`config.mk`:
```
export PLATFORM = ihp-sg13g2
export DESIGN_NAME = mem_req_bridge_flat
export DESIGN_NICKNAME = d
export VERILOG_FILES = /design/src/rtl/mem_req_bridge_if.sv /design/src/rtl/mem_req_bridge.sv /design/src/flat_wrapper.sv
export SDC_FILE = /design/constraint.sdc
export NUM_CORES = 1
export LEC_CHECK = 0
export ABC_AREA = 1
export BUFFER_PORTS_ARGS = -buffer_cell sg13g2_buf_2
export CAP_MARGIN = 10
export CORE_MARGIN = 25
export CORE_UTILIZATION = 38
export CTS_CLUSTER_SIZE = 6
export DETAILED_ROUTE_END_ITERATION = 8
export PLACE_DENSITY = 0.67
export SLEW_MARGIN = 20
export SYNTH_ARGS = -nofsm -noshare
export SYNTH_HDL_FRONTEND = slang
export SYNTH_SLANG_ARGS = --single-unit
```
`constraint.sdc`:
```
create_clock -name clk -period 1.4 [get_ports clk]
set_input_delay 0.14 -clock clk [delete_from_list [all_inputs] [get_ports clk]]
set_output_delay 0.14 -clock clk [all_outputs]
set_load 0.02 [all_outputs]
```
`src/rtl/mem_req_bridge_if.sv`:
```
`default_nettype none
// ============================================================================
// mem_req_bridge_if : CPU-side bus cycle and controller request signals
// Revision 1.0
// ============================================================================
interface mem_req_bridge_if #(
   parameter int DATA_WIDTH = 8,
   parameter int ADDR_WIDTH = 16
);
   logic                  cpu_req;
   logic                  cpu_rw;
   logic [ADDR_WIDTH-1:0] cpu_addr;
   logic [DATA_WIDTH-1:0] cpu_wdata;
   logic                  cpu_rdy;
   logic                  cpu_done;
   logic [DATA_WIDTH-1:0] cpu_rdata;
   logic                  cpu_err;
   logic                  mem_busy;
   logic                  mem_rd_en;
   logic                  mem_wr_en;
   logic [ADDR_WIDTH-1:0] mem_addr;
   logic [DATA_WIDTH-1:0] mem_wdata;
   logic [DATA_WIDTH-1:0] mem_rdata;

   // Environment side: CPU core plus memory controller
   modport master (
      output cpu_req, cpu_rw, cpu_addr, cpu_wdata, mem_busy, mem_rdata,
      input  cpu_rdy, cpu_done, cpu_rdata, cpu_err,
             mem_rd_en, mem_wr_en, mem_addr, mem_wdata
   );

   // Bridge side
   modport slave (
      input  cpu_req, cpu_rw, cpu_addr, cpu_wdata, mem_busy, mem_rdata,
      output cpu_rdy, cpu_done, cpu_rdata, cpu_err,
             mem_rd_en, mem_wr_en, mem_addr, mem_wdata
   );
endinterface
`default_nettype wire

```
`src/rtl/mem_req_bridge.sv`:
```
`default_nettype none
// ============================================================================
// mem_req_bridge : one-at-a-time 6502 bus cycle to memory controller request
// Optional busy timeout: MEM_REQ_BRIDGE_TIMEOUT_EN.  Revision 1.0
// ============================================================================
module mem_req_bridge #(
   parameter int                    DATA_WIDTH     = 8,
   parameter int                    ADDR_WIDTH     = 16,
   parameter int                    RD_LATENCY     = 2,
   parameter int                    TIMEOUT_CYCLES = 1024,
   parameter logic [DATA_WIDTH-1:0] ERR_DATA       = DATA_WIDTH'(8'hFF)
) (
   input  wire logic        clk,
   input  wire logic        reset,
   mem_req_bridge_if.slave  bus
);

   typedef enum logic [2:0] {
      IDLE      = 3'd0,
      ISSUE     = 3'd1,
      WAIT_DATA = 3'd2,
      DONE      = 3'd3,
      ERR       = 3'd4
   } state_t;

   localparam logic [3:0] c_LAT = 4'(RD_LATENCY);

   if ((RD_LATENCY < 1) || (RD_LATENCY > 15) || (TIMEOUT_CYCLES < 1)) begin : g_param_check
      $error("mem_req_bridge: RD_LATENCY must be 1..15 and TIMEOUT_CYCLES >= 1");
   end

   state_t                state_q;
   logic                  rw_q;
   logic [3:0]            lat_cnt_q;
   logic [ADDR_WIDTH-1:0] addr_q;
   logic [DATA_WIDTH-1:0] wdata_q;
   logic [DATA_WIDTH-1:0] rdata_q;
   logic                  rdy_q;
   logic                  done_q;
   logic                  err_q;

   logic w_accept;
   logic w_issue;
   logic w_timeout;

   assign w_accept = bus.cpu_req && ((state_q == IDLE) || (state_q == DONE) || (state_q == ERR));
   // Enables are gated by reset so nothing reaches the controller while it is held
   assign w_issue  = reset && (state_q == ISSUE) && !bus.mem_busy;

`ifdef MEM_REQ_BRIDGE_TIMEOUT_EN
   localparam int c_BUSY_W = $clog2(TIMEOUT_CYCLES) + 1;

   logic [c_BUSY_W-1:0] busy_cnt_q;

   // Fires in the busy cycle whose increment would reach the limit; a ready cycle issues instead
   assign w_timeout = (state_q == ISSUE) && bus.mem_busy &&
                      (busy_cnt_q == c_BUSY_W'(TIMEOUT_CYCLES - 1));

   always_ff @(posedge clk) begin
      if (!reset) begin
         busy_cnt_q <= '0;
      end else if (w_accept) begin
         busy_cnt_q <= '0;
      end else if ((state_q == ISSUE) && bus.mem_busy) begin
         busy_cnt_q <= busy_cnt_q + c_BUSY_W'(1);
      end
   end
`else
   assign w_timeout = 1'b0;
`endif

   always_ff @(posedge clk) begin
      if (!reset) begin
         state_q   <= IDLE;
         rw_q      <= 1'b0;
         lat_cnt_q <= '0;
         addr_q    <= '0;
         wdata_q   <= '0;
         rdata_q   <= '0;
         rdy_q     <= 1'b1;
         done_q    <= 1'b0;
         err_q     <= 1'b0;
      end else begin
         done_q <= 1'b0;
         err_q  <= 1'b0;
         case (state_q)
            IDLE, DONE, ERR: begin
               if (w_accept) begin
                  rw_q    <= bus.cpu_rw;
                  addr_q  <= bus.cpu_addr;
                  wdata_q <= bus.cpu_wdata;
                  rdy_q   <= 1'b0;
                  state_q <= ISSUE;
               end else begin
                  rdy_q   <= 1'b1;
                  state_q <= IDLE;
               end
            end
            ISSUE: begin
               if (!bus.mem_busy) begin
                  lat_cnt_q <= 4'd1;
                  if (rw_q) begin
                     state_q <= WAIT_DATA;
                  end else begin
                     state_q <= DONE;
                     done_q  <= 1'b1;
                     rdy_q   <= 1'b1;
                  end
               end else if (w_timeout) begin
                  state_q <= ERR;
                  done_q  <= 1'b1;
                  err_q   <= 1'b1;
                  rdy_q   <= 1'b1;
                  rdata_q <= ERR_DATA;
               end
            end
            WAIT_DATA: begin
               // lat_cnt_q equals k during cycle t+k; it stops at the compare point
               if (lat_cnt_q == c_LAT) begin
                  rdata_q <= bus.mem_rdata;
                  state_q <= DONE;
                  done_q  <= 1'b1;
                  rdy_q   <= 1'b1;
               end else begin
                  lat_cnt_q <= lat_cnt_q + 4'd1;
               end
            end
            default: begin
               state_q <= IDLE;
               rdy_q   <= 1'b1;
            end
         endcase
      end
   end

   assign bus.cpu_rdy   = rdy_q;
   assign bus.cpu_done  = done_q;
   assign bus.cpu_rdata = rdata_q;
   assign bus.cpu_err   = err_q;
   assign bus.mem_rd_en = w_issue && rw_q;
   assign bus.mem_wr_en = w_issue && !rw_q;
   assign bus.mem_addr  = addr_q;
   assign bus.mem_wdata = wdata_q;

endmodule
`default_nettype wire
```
`src/flat_wrapper.sv`:
```
// flat-port wrapper written by rule: the top's interface ports become plain ports
module mem_req_bridge_flat 
#(
   parameter int                    DATA_WIDTH     = 8,
   parameter int                    ADDR_WIDTH     = 16,
   parameter int                    RD_LATENCY     = 2,
   parameter int                    TIMEOUT_CYCLES = 1024,
   parameter logic [DATA_WIDTH-1:0] ERR_DATA       = DATA_WIDTH'(8'hFF)
)
  (clk, reset, bus_cpu_req, bus_cpu_rw, bus_cpu_addr, bus_cpu_wdata, bus_mem_busy, bus_mem_rdata, bus_cpu_rdy, bus_cpu_done, bus_cpu_rdata, bus_cpu_err, bus_mem_rd_en, bus_mem_wr_en, bus_mem_addr, bus_mem_wdata);
  mem_req_bridge_if #(.DATA_WIDTH(DATA_WIDTH), .ADDR_WIDTH(ADDR_WIDTH)) bus_i ();
  input  wire logic clk;
  input  wire logic reset;
  input wire logic [$bits(bus_i.cpu_req)-1:0] bus_cpu_req;
  input wire logic [$bits(bus_i.cpu_rw)-1:0] bus_cpu_rw;
  input wire logic [$bits(bus_i.cpu_addr)-1:0] bus_cpu_addr;
  input wire logic [$bits(bus_i.cpu_wdata)-1:0] bus_cpu_wdata;
  input wire logic [$bits(bus_i.mem_busy)-1:0] bus_mem_busy;
  input wire logic [$bits(bus_i.mem_rdata)-1:0] bus_mem_rdata;
  output wire logic [$bits(bus_i.cpu_rdy)-1:0] bus_cpu_rdy;
  output wire logic [$bits(bus_i.cpu_done)-1:0] bus_cpu_done;
  output wire logic [$bits(bus_i.cpu_rdata)-1:0] bus_cpu_rdata;
  output wire logic [$bits(bus_i.cpu_err)-1:0] bus_cpu_err;
  output wire logic [$bits(bus_i.mem_rd_en)-1:0] bus_mem_rd_en;
  output wire logic [$bits(bus_i.mem_wr_en)-1:0] bus_mem_wr_en;
  output wire logic [$bits(bus_i.mem_addr)-1:0] bus_mem_addr;
  output wire logic [$bits(bus_i.mem_wdata)-1:0] bus_mem_wdata;
  assign bus_i.cpu_req = bus_cpu_req;
  assign bus_i.cpu_rw = bus_cpu_rw;
  assign bus_i.cpu_addr = bus_cpu_addr;
  assign bus_i.cpu_wdata = bus_cpu_wdata;
  assign bus_i.mem_busy = bus_mem_busy;
  assign bus_i.mem_rdata = bus_mem_rdata;
  assign bus_cpu_rdy = bus_i.cpu_rdy;
  assign bus_cpu_done = bus_i.cpu_done;
  assign bus_cpu_rdata = bus_i.cpu_rdata;
  assign bus_cpu_err = bus_i.cpu_err;
  assign bus_mem_rd_en = bus_i.mem_rd_en;
  assign bus_mem_wr_en = bus_i.mem_wr_en;
  assign bus_mem_addr = bus_i.mem_addr;
  assign bus_mem_wdata = bus_i.mem_wdata;
  mem_req_bridge #(.DATA_WIDTH(DATA_WIDTH), .ADDR_WIDTH(ADDR_WIDTH), .RD_LATENCY(RD_LATENCY), .TIMEOUT_CYCLES(TIMEOUT_CYCLES), .ERR_DATA(ERR_DATA)) u_core (.clk(clk), .reset(reset), .bus(bus_i));
endmodule
```
Word-level counts from Yosys, hierarchy flattened
Index checks and enable logic that the tools add are counted.

Bits in registers: 42. Input port bits: 37. Output and inout bits: 37. Logic and storage cells: 52.

Add/subtract/negate cells: 1. Equal/unequal tests: 9. Muxes and demuxes: 17. Reduce and logical (&&, ||, !) cells: 17.

Operator list (number): two-way mux 1 bit (9); one-hot mux 3 bit (3 select lines) (1); two-way mux 4 bit (2); one-hot mux 4 bit (2 select lines) (1); == test 3 x 2 -> 1 bit, second input constant (2); two-way mux 3 bit (2); inequality test 2 bit, second input constant (3); AND reduction 2 bit (3); AND reduction 3 bit (2); logical AND 1 bit (5); adder 4 x 1 -> 4 bit, second input constant (1); == test 4 x 2 -> 1 bit, second input constant (1); == test 3 x 1 -> 1 bit, second input constant (1); == test 3 bit, second input constant (1); logical NOT 3 bit (1); one-hot mux 1 bit (3 select lines) (1); OR reduction 3 bit (1); logical NOT 1 bit (2); logical OR 1 bit (2); inequality test 2 x 1 -> 1 bit, second input constant (1); one-hot mux 1 bit (2 select lines) (1); nonzero test 2 bit (1).

Longest topological paths before layout
Gate-level depths: netlist (run 1).

Depth after elaboration: 6. Gate-level depth with buffers: 9. Gate-level depth less buffers: 7.

Worst setup path after synthesis (run 1)
Ideal clock, no wire load.

Kind: register to register. From: register u_core.state_q[0]. To: register u_core.addr_q[0] (netlist: u_core.bus.mem_addr[0]). Arrival time: 0.692 ns. Slack: 0.586 ns. Cell stages (with the launch flop): 10. Buffers on the path: 2. Period minus slack after synthesis: 0.814 ns. Path through: dfrbpq_1 -> inv_4 -> nand2_2 -> inv_4 -> nor2_2 -> nand2_2 -> buf_8 -> buf_8 -> o21ai_1 -> a21oi_1.

Cells in the longest elaborated chain, start to end: 5. Elaborated cells between the ends (all ways): 8. Classes of those cells: 2 x eq/ne; 6 x reduce/logical.

RTL lines: start: declaration (RTL line mem_req_bridge.sv:32) `state_t state_q;`; start signal: assignment (RTL line mem_req_bridge.sv:74) `state_q <= IDLE;`; start signal: assignment (RTL line mem_req_bridge.sv:93) `state_q <= ISSUE;`; start signal: assignment (RTL line mem_req_bridge.sv:96) `state_q <= IDLE;`; == test 3 x 2 -> 1 bit or logical NOT 3 bit (tied branches) (RTL line mem_req_bridge.sv:46, mem_req_bridge.sv:86); logical OR 1 bit (2 in series) (RTL line mem_req_bridge.sv:46) `assign w_accept = bus.cpu_req && ((state_q == IDLE) || (state_q == DONE) || (state_q == ERR));`; logical AND 1 bit (RTL line mem_req_bridge.sv:46); AND reduction 2 bit (no line) (*); end signal: assignment (RTL line mem_req_bridge.sv:90) `addr_q <= bus.cpu_addr;`; end: declaration (RTL line mem_req_bridge.sv:35) `logic [ADDR_WIDTH-1:0] addr_q;`.

Mark *: on every way between the ends. The rest lies on a longest branch, timed or not. A chain may end at the register's enable or synchronous reset.

Final worst setup path (run 1)
From: register u_core.state_q[0]. To: output bus_mem_rd_en.

Cells in the longest elaborated chain, start to end: 4.

RTL lines: == test 3 x 1 -> 1 bit (RTL line mem_req_bridge.sv:48) `assign w_issue = reset && (state_q == ISSUE) && !bus.mem_busy;`; logical AND 1 bit (2 in series) (RTL line mem_req_bridge.sv:48); logical AND 1 bit (RTL line mem_req_bridge.sv:140) `assign bus.mem_rd_en = w_issue && rw_q;`; end: declaration (RTL line flat_wrapper.sv:24) `output wire logic [$bits(bus_i.mem_rd_en)-1:0] bus_mem_rd_en;`.

Every way passes these cells.

==> metrics.md, run 1 <==
| Metric | Value |
|---|---|
| Syn Area/Cell | between 15 and 20 um2 |
| Share of layout cells above drive strength 1 | 26.3% |
| Synth-to-Final Area Change | 30.1% |
| Tmin final | 1100 ps |
| Worst IR Drop VDD | approximately 5.4 mV |
| Worst setup path endpoint | bus_mem_rd_en |
| Crit-path cells | inv_4 > nor2_2 > nand2_1 > nor3_1 > buf_2 |
| R2r setup slk | 300 ps |
| Fin crit share | 78.2% |
| FF/Latch Area | 2010 um2 |
| Setup CP Type | flip-flop to output port |
| CTS H-Tree Depth | 3 |
| Drt pass-1 iters | 4 |
| Largest net degree at the start of global routing | 9 |
| CTS max path bufs | 2 |
| Crit. Startpoint | u_core.state_q[0] |
| CP Data Arrival Time | 960 ps |
| Routed vias/inst | about 4.7 |
| Fin. max-slew vios | 0 |
| Setup WS pre-CTS | between 300 and 400 ps |
| Largest fanout on the critical path | 5 |
| Worst min path class | input pin to flip-flop |
| GRT Total Usage | around 4.6% |
| Mapped Area | 3440 um2 |
| Critical Path Sink Type | output port |
| Synth Register Bits | ~40 |
| Crit path buf inv count | 2 |
| Switching power | roughly 500 uW |
| Pint | between 2 and 2.5 mW |
| RSZ-0062 raised after global routing | false |
| Vias in the first global route | between 1500 and 2000 |
| Synth area leaders | dfrbpq_1 (58%), a21oi_1 (11%), o21ai_1 (9.0%), inv_1 (6.2%), buf_8 (3.4%) |
| Reg2reg end | u_core.bus.cpu_rdata[4] |
| Overall power | around 2.6 mW |
| Leak pwr | around 270 nW |
| CTS tree | built |
| Overflow left after global routing | 0 |
| DRT antenna net count | 0 |
| CP Data Required Time | about 1300 ps |
| Dpl hpwl | just under 6000 um |
| I/O pins | 74 |
| Final setup violation count | 0 |
| Clock power share | a little over 20% |
| Root Driver | buf_4 |
| Final Util | between 50% and 60% |
| Multi-input logic area | roughly 980 um2 |
| Die area | ~21000 um2 |
| DR DRC count | 0 |
| Share of Yosys cell area claimed by the top area cell type | about 58% |
| CTS sink count | a little over 40 |
| Achievable Freq | slightly above 900 MHz |
| CP delay by family, top | simple AND/OR/NAND/NOR gates |
| Layout Nets | between 300 and 400 |
| Combinational power share | 12.1% |
| Reg2reg path depth | 6 |
| Insertion delay to the later sink of the worst-skew pair | about 220 ps |
| Die H | ~150 um |
| Worst-margin pin slew | roughly 280 ps |
| Reg power frac | 67.4% |
| Power Density | between 500 and 600 nW/um2 |
| Finished Layout Cells | 338 |
| Post-synthesis cell type count | 18 |
| Site row count | 24 |
| Slew Limit Headroom | about 89% |
| Clock transition at path regs | approximately 50 ps |
| Die extent in x | 145 um |
| Max cap viols | 0 |
| Fillers | approximately 530 |
| First-pass GRT wire length | between 10000 and 15000 um |
| Cell taking the most area after synthesis | dfrbpq_1 |
| Core area | between 8000 and 9000 um2 |
| Final Hold Viols | 0 |
| Outcome | finished clean |
| Critical path's slowest cell | dfrbpq_1 |
| Max-fanout violation count | 0 |
| DRT Wirelength | 6990 um |
| IO buf count | 72 |
| Largest stage delay on the critical path | 200 ps |
| Antenna violations before repair | 0 |
| Wirelength per Cell | between 20 and 25 um |
| GPL Wtd Cong | 0.512 |
| Cts-stage hold buffer count | 0 |
| Vias | 1573 |
| Setup TNS | 0 ps |
| Inst Count DP | between 300 and 400 |
| Cells after Synth | 207 |
| CP Depth | 5 |
| Post_cts resized | 0 |
| Seq/Total Area, Yosys | between 50% and 60% |
| Switching share of total power | between 10% and 20% |
| Iter 0 DRT Violations | 67 |
| Startpoint types | flip-flop |
| Synth warn | 1 |
| Initial Util | roughly 40% |
| Antenna cells | 0 |
| Clock skew | 4.16 ps |
| Postcts setup bufs | 0 |
| Tap Count | 0 |
| Final setup margin | 305 ps |
| Hold Startpoint | reset |
| FF-to-FF Start | u_core.lat_cnt_q[1] |
| CTS Buf Count | 9 |
## per-stage QoR
| step | instance area, um2 | hold slack [ps] |
|---|---|---|
| floorplan | 3730 | 279 |
| global placement | 4300 | 275 |
| detailed placement | 4300 | 278 |
| CTS | 4470 | 108 |
| global route | 4470 | 98.9 |
| finish | 4470 | 114 |
## synth_stat cells
master	count
buf_8	5
nand3_1	11
nor2_2	2
nand2_1	11
dfrbpq_1	41
a21oi_1	41
o21ai_1	34
xnor2_1	1
tielo	1
buf_1	5
nand2_2	2
inv_1	39
buf_4	3
tiehi	1
nor3_1	2
nor2_1	4
nand2b_1	2
inv_4	2
## routing by layer
layer   vias to the layer above  share of wire [%]  wire length [um]  global-route usage (%)
Metal4                        0               0.16                11                       0
Metal3                        6                 45              3170                    7.79
Metal5                        -                  0                 0                       0
Metal2                      658                 54              3810                    11.1
Metal1                      909                  -                 -                       -
## power groups by stage
| stage | Clock (mW) | Combinational [mW] | Sequential, mW |
|---|---|---|---|
| 6_report | 0.522 | 0.309 | 1.72 |
| 5_1_grt | 0.599 | 0.348 | 1.73 |
| 3_3_place_gp | 0 | 0.311 | 1.74 |
| 3_5_place_dp | 0 | 0.313 | 1.74 |
| 2_1_floorplan | 0 | 0.163 | 1.78 |
| 4_1_cts | 0.546 | 0.315 | 1.72 |
## flip-flops by register name, indices dropped and copies added (netlist names)
name and cells:
u_core.bus.mem_addr 16, u_core.state_q 2, u_core.bus.cpu_rdy 1, u_core.bus.cpu_rdata 8
u_core.bus.cpu_done 1, u_core.bus.mem_wdata 8, u_core.lat_cnt_q 4, u_core.rw_q 1
## cells by family (layout without fill, tap and decap cells)
logic type                Yosys count  in the layout  synth area share (%)
buffers and inverters              54            145                  12.6
other                               2             42                 0.422
AOI/OAI and AO/OA                  75             75                  19.8
DFF                                41             41                  58.4
xor gates and xnor gates            1              1                 0.422
and+or+nand+nor                    34             34                  8.39
## placed cells by master, fill, tap and decap left out
| master | synthesis | final |
|---|---|---|
| buf_2 | 0 | 74 |
| inv_1 | 39 | 46 |
| a21oi_1 | 41 | 41 |
| dfrbpq_1 | 41 | 41 |
| tiehi | 1 | 41 |
| o21ai_1 | 34 | 34 |
| buf_1 | 5 | 14 |
| nand2_1 | 11 | 11 |
| nand3_1 | 11 | 11 |
| buf_4 | 3 | 9 |
| nor2_1 | 4 | 4 |
| inv_4 | 2 | 2 |
| nor2_2 | 2 | 2 |
| nor3_1 | 2 | 2 |
| nand2_2 | 2 | 2 |
| nand2b_1 | 2 | 2 |
| xnor2_1 | 1 | 1 |
| tielo | 1 | 1 |
## worst register-to-register path: stages, from the launching register on
cell and delay (ps):
dfrbpq_1 220, inv_1 40, nor2_1 90, nand3_1 270, buf_1 200, o21ai_1 110
a21oi_1 50
## how the worst min path moves through the flow
stage	to	slack, ps	cells past startpoint
6_report	u_core.bus.mem_wdata[3]	110	3
5_1_grt	u_core.bus.mem_addr[0]	100	3
4_1_cts	u_core.bus.mem_addr[15]	110	3
3_5_place_dp	u_core.bus.mem_addr[8]	280	2
3_3_place_gp	u_core.bus.mem_wdata[4]	270	2
2_1_floorplan	u_core.bus.mem_wdata[1]	280	2
## final cells by class
| class | instances | area share (%) |
|---|---|---|
| Timing Repair Buffer | 88 | 17.3 |
| Multi-Input combinational cell | 110 | 22.0 |
| Clock buffer | 9 | 2.92 |
| Sequential cell | 41 | 44.9 |
| Tie cell | 42 | 6.82 |
| Clock inverter | 7 | 0.852 |
| Inverter | 41 | 5.23 |
(Power assumes the default switching activity.)
==> inputs of run 2 (changes only) <==
- PLACE_DENSITY: 0.67 -> 0.69
- clock period: 1.4 -> 1 ns (I/O delays scaled with it)
==> metrics.md, run 2 (synthesized netlist as in run 1, its figures left out) <==
| Metric | Value |
|---|---|
| GR Util Metal4 | less than 1% |
| Max-fanout violation count | 0 |
| Finished Layout Cells | about 350 |
| Max cap viols | 0 |
| Worst min path class | input pin to flip-flop |
| Clock transition at path regs | 50 ps |
| CP Data Required Time | roughly 900 ps |
| Grt peak-use layer | Metal2 |
| Initial Util | 40.1% |
| Leak pwr | roughly 270 nW |
| Site row count | 24 |
| Most frequent cells in the layout | buf_2 (76), inv_1 (46), a21oi_1 (41), tiehi (41), dfrbpq_1 (39) |
| Layout Nets | between 300 and 400 |
| Die extent in x | ~150 um |
| Antenna violations before repair | 0 |
| Wirelength per Cell | approximately 21 um |
| Crit-path cells | inv_4 > nor2_2 > nand3_1 > nor2_1 > buf_2 |
| Drt pass-1 iters | 4 |
| Worst setup path endpoint | bus_mem_wr_en |
| Startpoint types | flip-flop |
| Critical Path Sink Type | output port |
| DRT antenna net count | 0 |
| First-pass GRT wire length | ~10000 um |
| GRT Total Usage | under 10% |
| Cts-stage hold buffer count | 0 |
| Vias in the first global route | 1631 |
| Reg2reg end | u_core.bus.cpu_rdata[4] |
| Die area | 21100 um2 |
| Inst Count DP | 325 |
| CP delay by family, top | simple AND/OR/NAND/NOR gates |
| CTS H-Tree Depth | 3 |
| Largest stage delay on the critical path | approximately 200 ps |
| Routed vias/inst | 4.70 |
| CTS tree | built |
| Setup TNS | 0 ps |
| DRT Wirelength | ~7100 um |
| Crit path buf inv count | 2 |
| CP Depth | 5 |
| CP Data Arrival Time | ~890 ps |
| I/O pins | 74 |
| Antenna cells | 0 |
| Commonest non-fill, non-tap cell in the layout | buf_2 |
| R2r setup slk | roughly 50 ps |
| Power Density | between 700 and 800 nW/um2 |
| Worst IR Drop VDD | approximately 11 mV |
| Worst-margin pin slew | ~170 ps |
| DR DRC count | 0 |
| CTS max path bufs | 2 |
| Largest net degree at the start of global routing | 9 |
| Iter 0 DRT Violations | 124 |
| Metal3 Use GR | 6.90% |
| Slew Limit Headroom | just over 90% |
| Core area | 8580 um2 |
| Final setup violation count | 0 |
| Number of flip-flops in the largest register | 16 |
| Fin crit share | about 99% |
| WHS | ~77 ps |
| GPL Wtd Cong | about 0.5 |
| Root Driver | buf_4 |
| Reg2reg path depth | 6 |
| FF-to-FF Start | u_core.state_q[1] |
| Largest fanout on the critical path | 4 |
| Final Util | 53.9% |
| Overflow left after global routing | 0 |
| Dpl hpwl | 5840 um |
| CTS Buf Count | 9 |
| Tap Count | 0 |
| Tmin final | 989 ps |
| Die H | 145 um |
| Critical path's slowest cell | dfrbpq_2 |
| Setup CP Type | flip-flop to output port |
| RSZ-0062 raised after global routing | true |
| Metal2 usage | ~12% |
| CTS sink count | 41 |
| Insertion delay to the later sink of the worst-skew pair | 220 ps |
| Fin. max-slew vios | 0 |
| Overall power | 3.62 mW |
| Synth-to-Final Area Change | 34.4% |
| Clock skew | 3.48 ps |
| Crit. Startpoint | u_core.state_q[0] |
| Vias | 1630 |
| Final Hold Viols | 0 |
| Outcome | finished clean |
| Share of layout cells above drive strength 1 | between 20 and 30% |
| Achievable Freq | 1010 MHz |
| IO buf count | 72 |
[run 2: changes by cell type in the layout (fill, tap and decap cells not counted), sizes merged]
cell,previous run,this run
buf,97,106
[run 2: stage by stage]
step                      cell area, um2  setup slack, ps
after CTS                           4520            -1.48
after floorplan                     3730              186
after global placement              4330             59.3
final                               4620             10.8
after detailed placement            4330             30.0
after global routing                4620            -54.0
[run 2: how the worst min path moves through the flow]
stage                     slack, ps  cells after the start                       to                    start
after floorplan                 240                      2  u_core.bus.mem_wdata[1]         bus_cpu_wdata[1]
after global placement          270                      2  u_core.bus.mem_addr[11]  u_core.bus.mem_addr[11]
after detailed placement        280                      2  u_core.bus.mem_addr[12]  u_core.bus.mem_addr[12]
after CTS                        70                      3  u_core.bus.mem_wdata[5]         bus_cpu_wdata[5]
after global routing             50                      3  u_core.bus.mem_wdata[5]         bus_cpu_wdata[5]
final                            80                      3   u_core.bus.mem_addr[2]          bus_cpu_addr[2]
[run 2: final cells by class]
class	count	area (um2)
fill	487	3960
sequential	41	2010
multi-input combinational	110	998
timing repair buffer	97	904
tie	42	305
inverter	41	234
clock buffer	9	131
clock inverter	7	38.1
[run 2: worst min-delay path, stage by stage]
cell and delay, ps:
buf_2 60, o21ai_1 80, a21oi_1 30
[run 2: what timing repair did]
item | 4_1_cts | 5_1_grt
setup buffers | 2 | 4
endpoints found under the setup margin | 2 | 36
cloned | 0 | 0
gates resized for setup | 2 | 15
pin swaps | 2 | 5
[run 2: power by group]
part | internal (mW) | switching (mW)
registers | 2.37 | 0.0417
logic | 0.198 | 0.276
clock network | 0.352 | 0.379
[run 2: layer usage]
metal   share of wire (%)  routed length, um
Metal5                  0                  0
Metal4                1.4                 97
Metal3                 43               3050
Metal2                 56               3970
==> inputs of run 3 (changes only) <==
- ABC_AREA: 1 -> not set
==> metrics.md, run 3 <==
| Metric | Value |
|---|---|
| CTS max path bufs | 2 |
| Setup TNS | -172 ps |
| Core area | about 9000 um2 |
| Dpl cell area | 4460 um2 |
| Hold Startpoint | reset |
| Setup WS pre-CTS | -7.83 ps |
| Clock skew | 5.47 ps |
| Startpoint types | flip-flop |
| Finished Layout Cells | 305 |
| Wire length on Metal4 | roughly 86 um |
| DR DRC count | 0 |
| Clock transition at path regs | 50 ps |
| Antenna violations before repair | 0 |
| Reg power frac | between 60% and 70% |
| Cells on Worst Hold Path | 2 |
| Largest stage delay on the critical path | about 190 ps |
| Share of Yosys cell area claimed by the top area cell type | between 50% and 60% |
| Worst Hold Path EP | u_core.bus.cpu_rdy |
| Fin. max-slew vios | 0 |
| Vias in the first global route | 1530 |
| Combinational power share | 13.0% |
| Slew Limit Headroom | between 90% and 100% |
| Most frequent cell after synthesis | dfrbpq_1 |
| Iter 0 DRT Violations | 64 |
| Final setup violation count | 10 |
| DRT antenna net count | 0 |
| DRT Wirelength | around 6900 um |
| Synth area leaders | dfrbpq_1 (57%), mux2_1 (14%), and2_1 (8.8%), mux2_2 (3.4%), buf_16 (2.6%) |
| Achievable Freq | slightly below 1000 MHz |
| Worst-margin pin slew | between 150 and 200 ps |
| Max-fanout violation count | 0 |
| CP Data Arrival Time | between 900 and 1000 ps |
| Critical Path Sink Type | output port |
| I/O pins | between 70 and 80 |
| Most frequent cells in the layout | buf_2 (71), tiehi (41), dfrbpq_1 (39) |
| Cell taking the most area after synthesis | dfrbpq_1 |
| Syn Area/Cell | 21.6 um2 |
| Cells after Synth | 162 |
| Synth Register Bits | 41 |
| Synth-to-Final Area Change | 35.8% |
| Antenna cells | 0 |
| Tmin final | 1020 ps |
| Root Driver | buf_4 |
| Vias | 1393 |
| Largest fanout on the critical path | 4 |
| CTS tree | built |
| GRT Total Usage | under 10% |
| Die H | 146 um |
| Drt pass-1 iters | 4 |
| First-pass GRT wire length | between 10000 and 15000 um |
| Die extent in x | between 100 and 150 um |
| Routed vias/inst | 4.57 |
| CTS sink count | just over 40 |
| Number of flip-flops in the largest register | 16 |
| RSZ-0062 raised after global routing | true |
| Switching share of total power | between 15 and 20% |
| Reg2reg path depth | 6 |
| Final Util | around 53% |
| Initial Util | between 30% and 40% |
| Synth warn | 1 |
| Reg2reg end | u_core.bus.cpu_rdata[1] |
| Site row count | 25 |
| Metal2 Wirelength | between 3000 and 4000 um |
| CP Data Required Time | about 900 ps |
| Overall power | between 3 and 4 mW |
| Largest net degree at the start of global routing | 9 |
| Share of layout cells above drive strength 1 | 33.4% |
| Inst Count DP | ~280 |
| Fin crit share | 102% |
| Leak pwr | between 200 and 300 nW |
| Overflow left after global routing | 0 |
| Setup CP Type | flip-flop to output port |
| Outcome | finished, violations left |
| Crit-path cells | nand2b_2 > buf_8 > or2_1 > nor3_2 > buf_2 |
| CTS H-Tree Depth | 3 |
| Fillers | 540 |
| Dpl hpwl | approximately 5600 um |
| Mapped Area | between 3000 and 4000 um2 |
| Insertion delay to the later sink of the worst-skew pair | 230 ps |
| Commonest cells in the netlist | dfrbpq_1 (41), and2_1 (34), mux2_1 (28) |
| WHS | between 80 and 90 ps |
| R2r setup slk | -20 ps |
| Fin area | between 4000 and 5000 um2 |
| Seq/Total Area, Yosys | a little under three fifths |
| Worst IR Drop VDD | approximately 5.5 mV |
| Tap Count | 0 |
| Final Hold Viols | 0 |
| Synth Flop Type | dfrbpq_1 |
| Clock power share | approximately a fifth |
| Die area | around 21000 um2 |
| Wirelength per Cell | 22.6 um |
| Commonest non-fill, non-tap cell in the layout | buf_2 |
| Max cap viols | 0 |
| Switching power | around 610 uW |
| IO buf count | 72 |
| Final setup margin | -24.4 ps |
| FF-to-FF Start | u_core.state_q[1] |
| Critical path's slowest cell | dfrbpq_2 |
| Pint | between 2 and 3 mW |
| Metal3 wire len | between 3000 and 4000 um |
| Failing checks | setup timing |
| Post-synthesis cell type count | 25 |
| Worst min path class | input pin to flip-flop |
| CTS Buf Count | 9 |
| GPL Wtd Cong | between 0.5 and 0.6 |
| Power Density | between 700 and 800 nW/um2 |
| Layout Nets | ~340 |
## run 3: cell count changes after synthesis, moves of 6 or more
cell,delta
a21oi_1,-34
nand2_1,-9
o21ai_1,-28
nand3_1,-9
inv_1,-36
and2_1,+34
mux2_1,+28
mux2_2,+6
## run 3: final cells by class
type                    count  area, um2  share of cell area, %
multi-input cells         107       1320                   27.7
clock buffers               9        131                   2.74
inverters                   3       16.3                  0.343
tie cells                  42        305                   6.40
repair buffers             96        938                   19.7
flip-flops and latches     41       2010                   42.3
clock inverters             7       38.1                  0.800
## run 3: cell families (layout without fill, tap and decap cells)
kind of cell           Yosys count  after routing  synth area share, %
other                            2             42                0.414
buffers and inverters           12            115                 5.23
flip-flops                      41             41                 57.3
multiplexers                    34             34                 17.9
AND/OR/NAND/NOR                 60             60                 15.8
AO/OA/AOI/OAI                   13             13                 3.36
## run 3: worst max path at each step
stage | startpoint | endpoint | slack, ps | cells past startpoint
detailed placement | u_core.state_q[1] | u_core.bus.mem_wdata[6] | -8 | 6
global placement | u_core.state_q[0] | u_core.bus.mem_wdata[1] | 40 | 6
CTS | u_core.state_q[1] | bus_mem_rd_en | -40 | 5
global route | u_core.state_q[1] | bus_mem_wr_en | -100 | 5
floorplan | u_core.state_q[0] | u_core.bus.mem_addr[15] | 20 | 6
finish | u_core.state_q[1] | bus_mem_wr_en | -20 | 5
## run 3: repair_timing
item / in CTS / in global routing
endpoints found under the setup margin: 18 / 34
setup buffers: 5 / 1
gates resized for setup: 6 / 7
pin swaps: 1 / 1
hold buffers: 0 / 0
## run 3: per-layer routing
layer / part of all wire, % / up-vias / global-route usage [%]
Metal3: 47 / 11 / 7.73
Metal1: - / 815 / -
Metal2: 52 / 567 / 10.5
Metal5: 0 / - / 0
Metal4: 1.2 / 0 / 0.0641
## run 3: power by group through the flow
stage	sequential (mW)	combinational (mW)	clock (mW)
floorplan	2.42	0.260	0
global placement	2.38	0.423	0
detailed placement	2.38	0.426	0
CTS	2.35	0.447	0.761
global route	2.36	0.505	0.830
finish	2.36	0.461	0.728
## run 3: worst max-delay path, delay by kind of cell (launching register included)
kind	cells	cell delay, ps
DFF	1	190
and+or+nand+nor	3	300
buffers and inverters	2	210
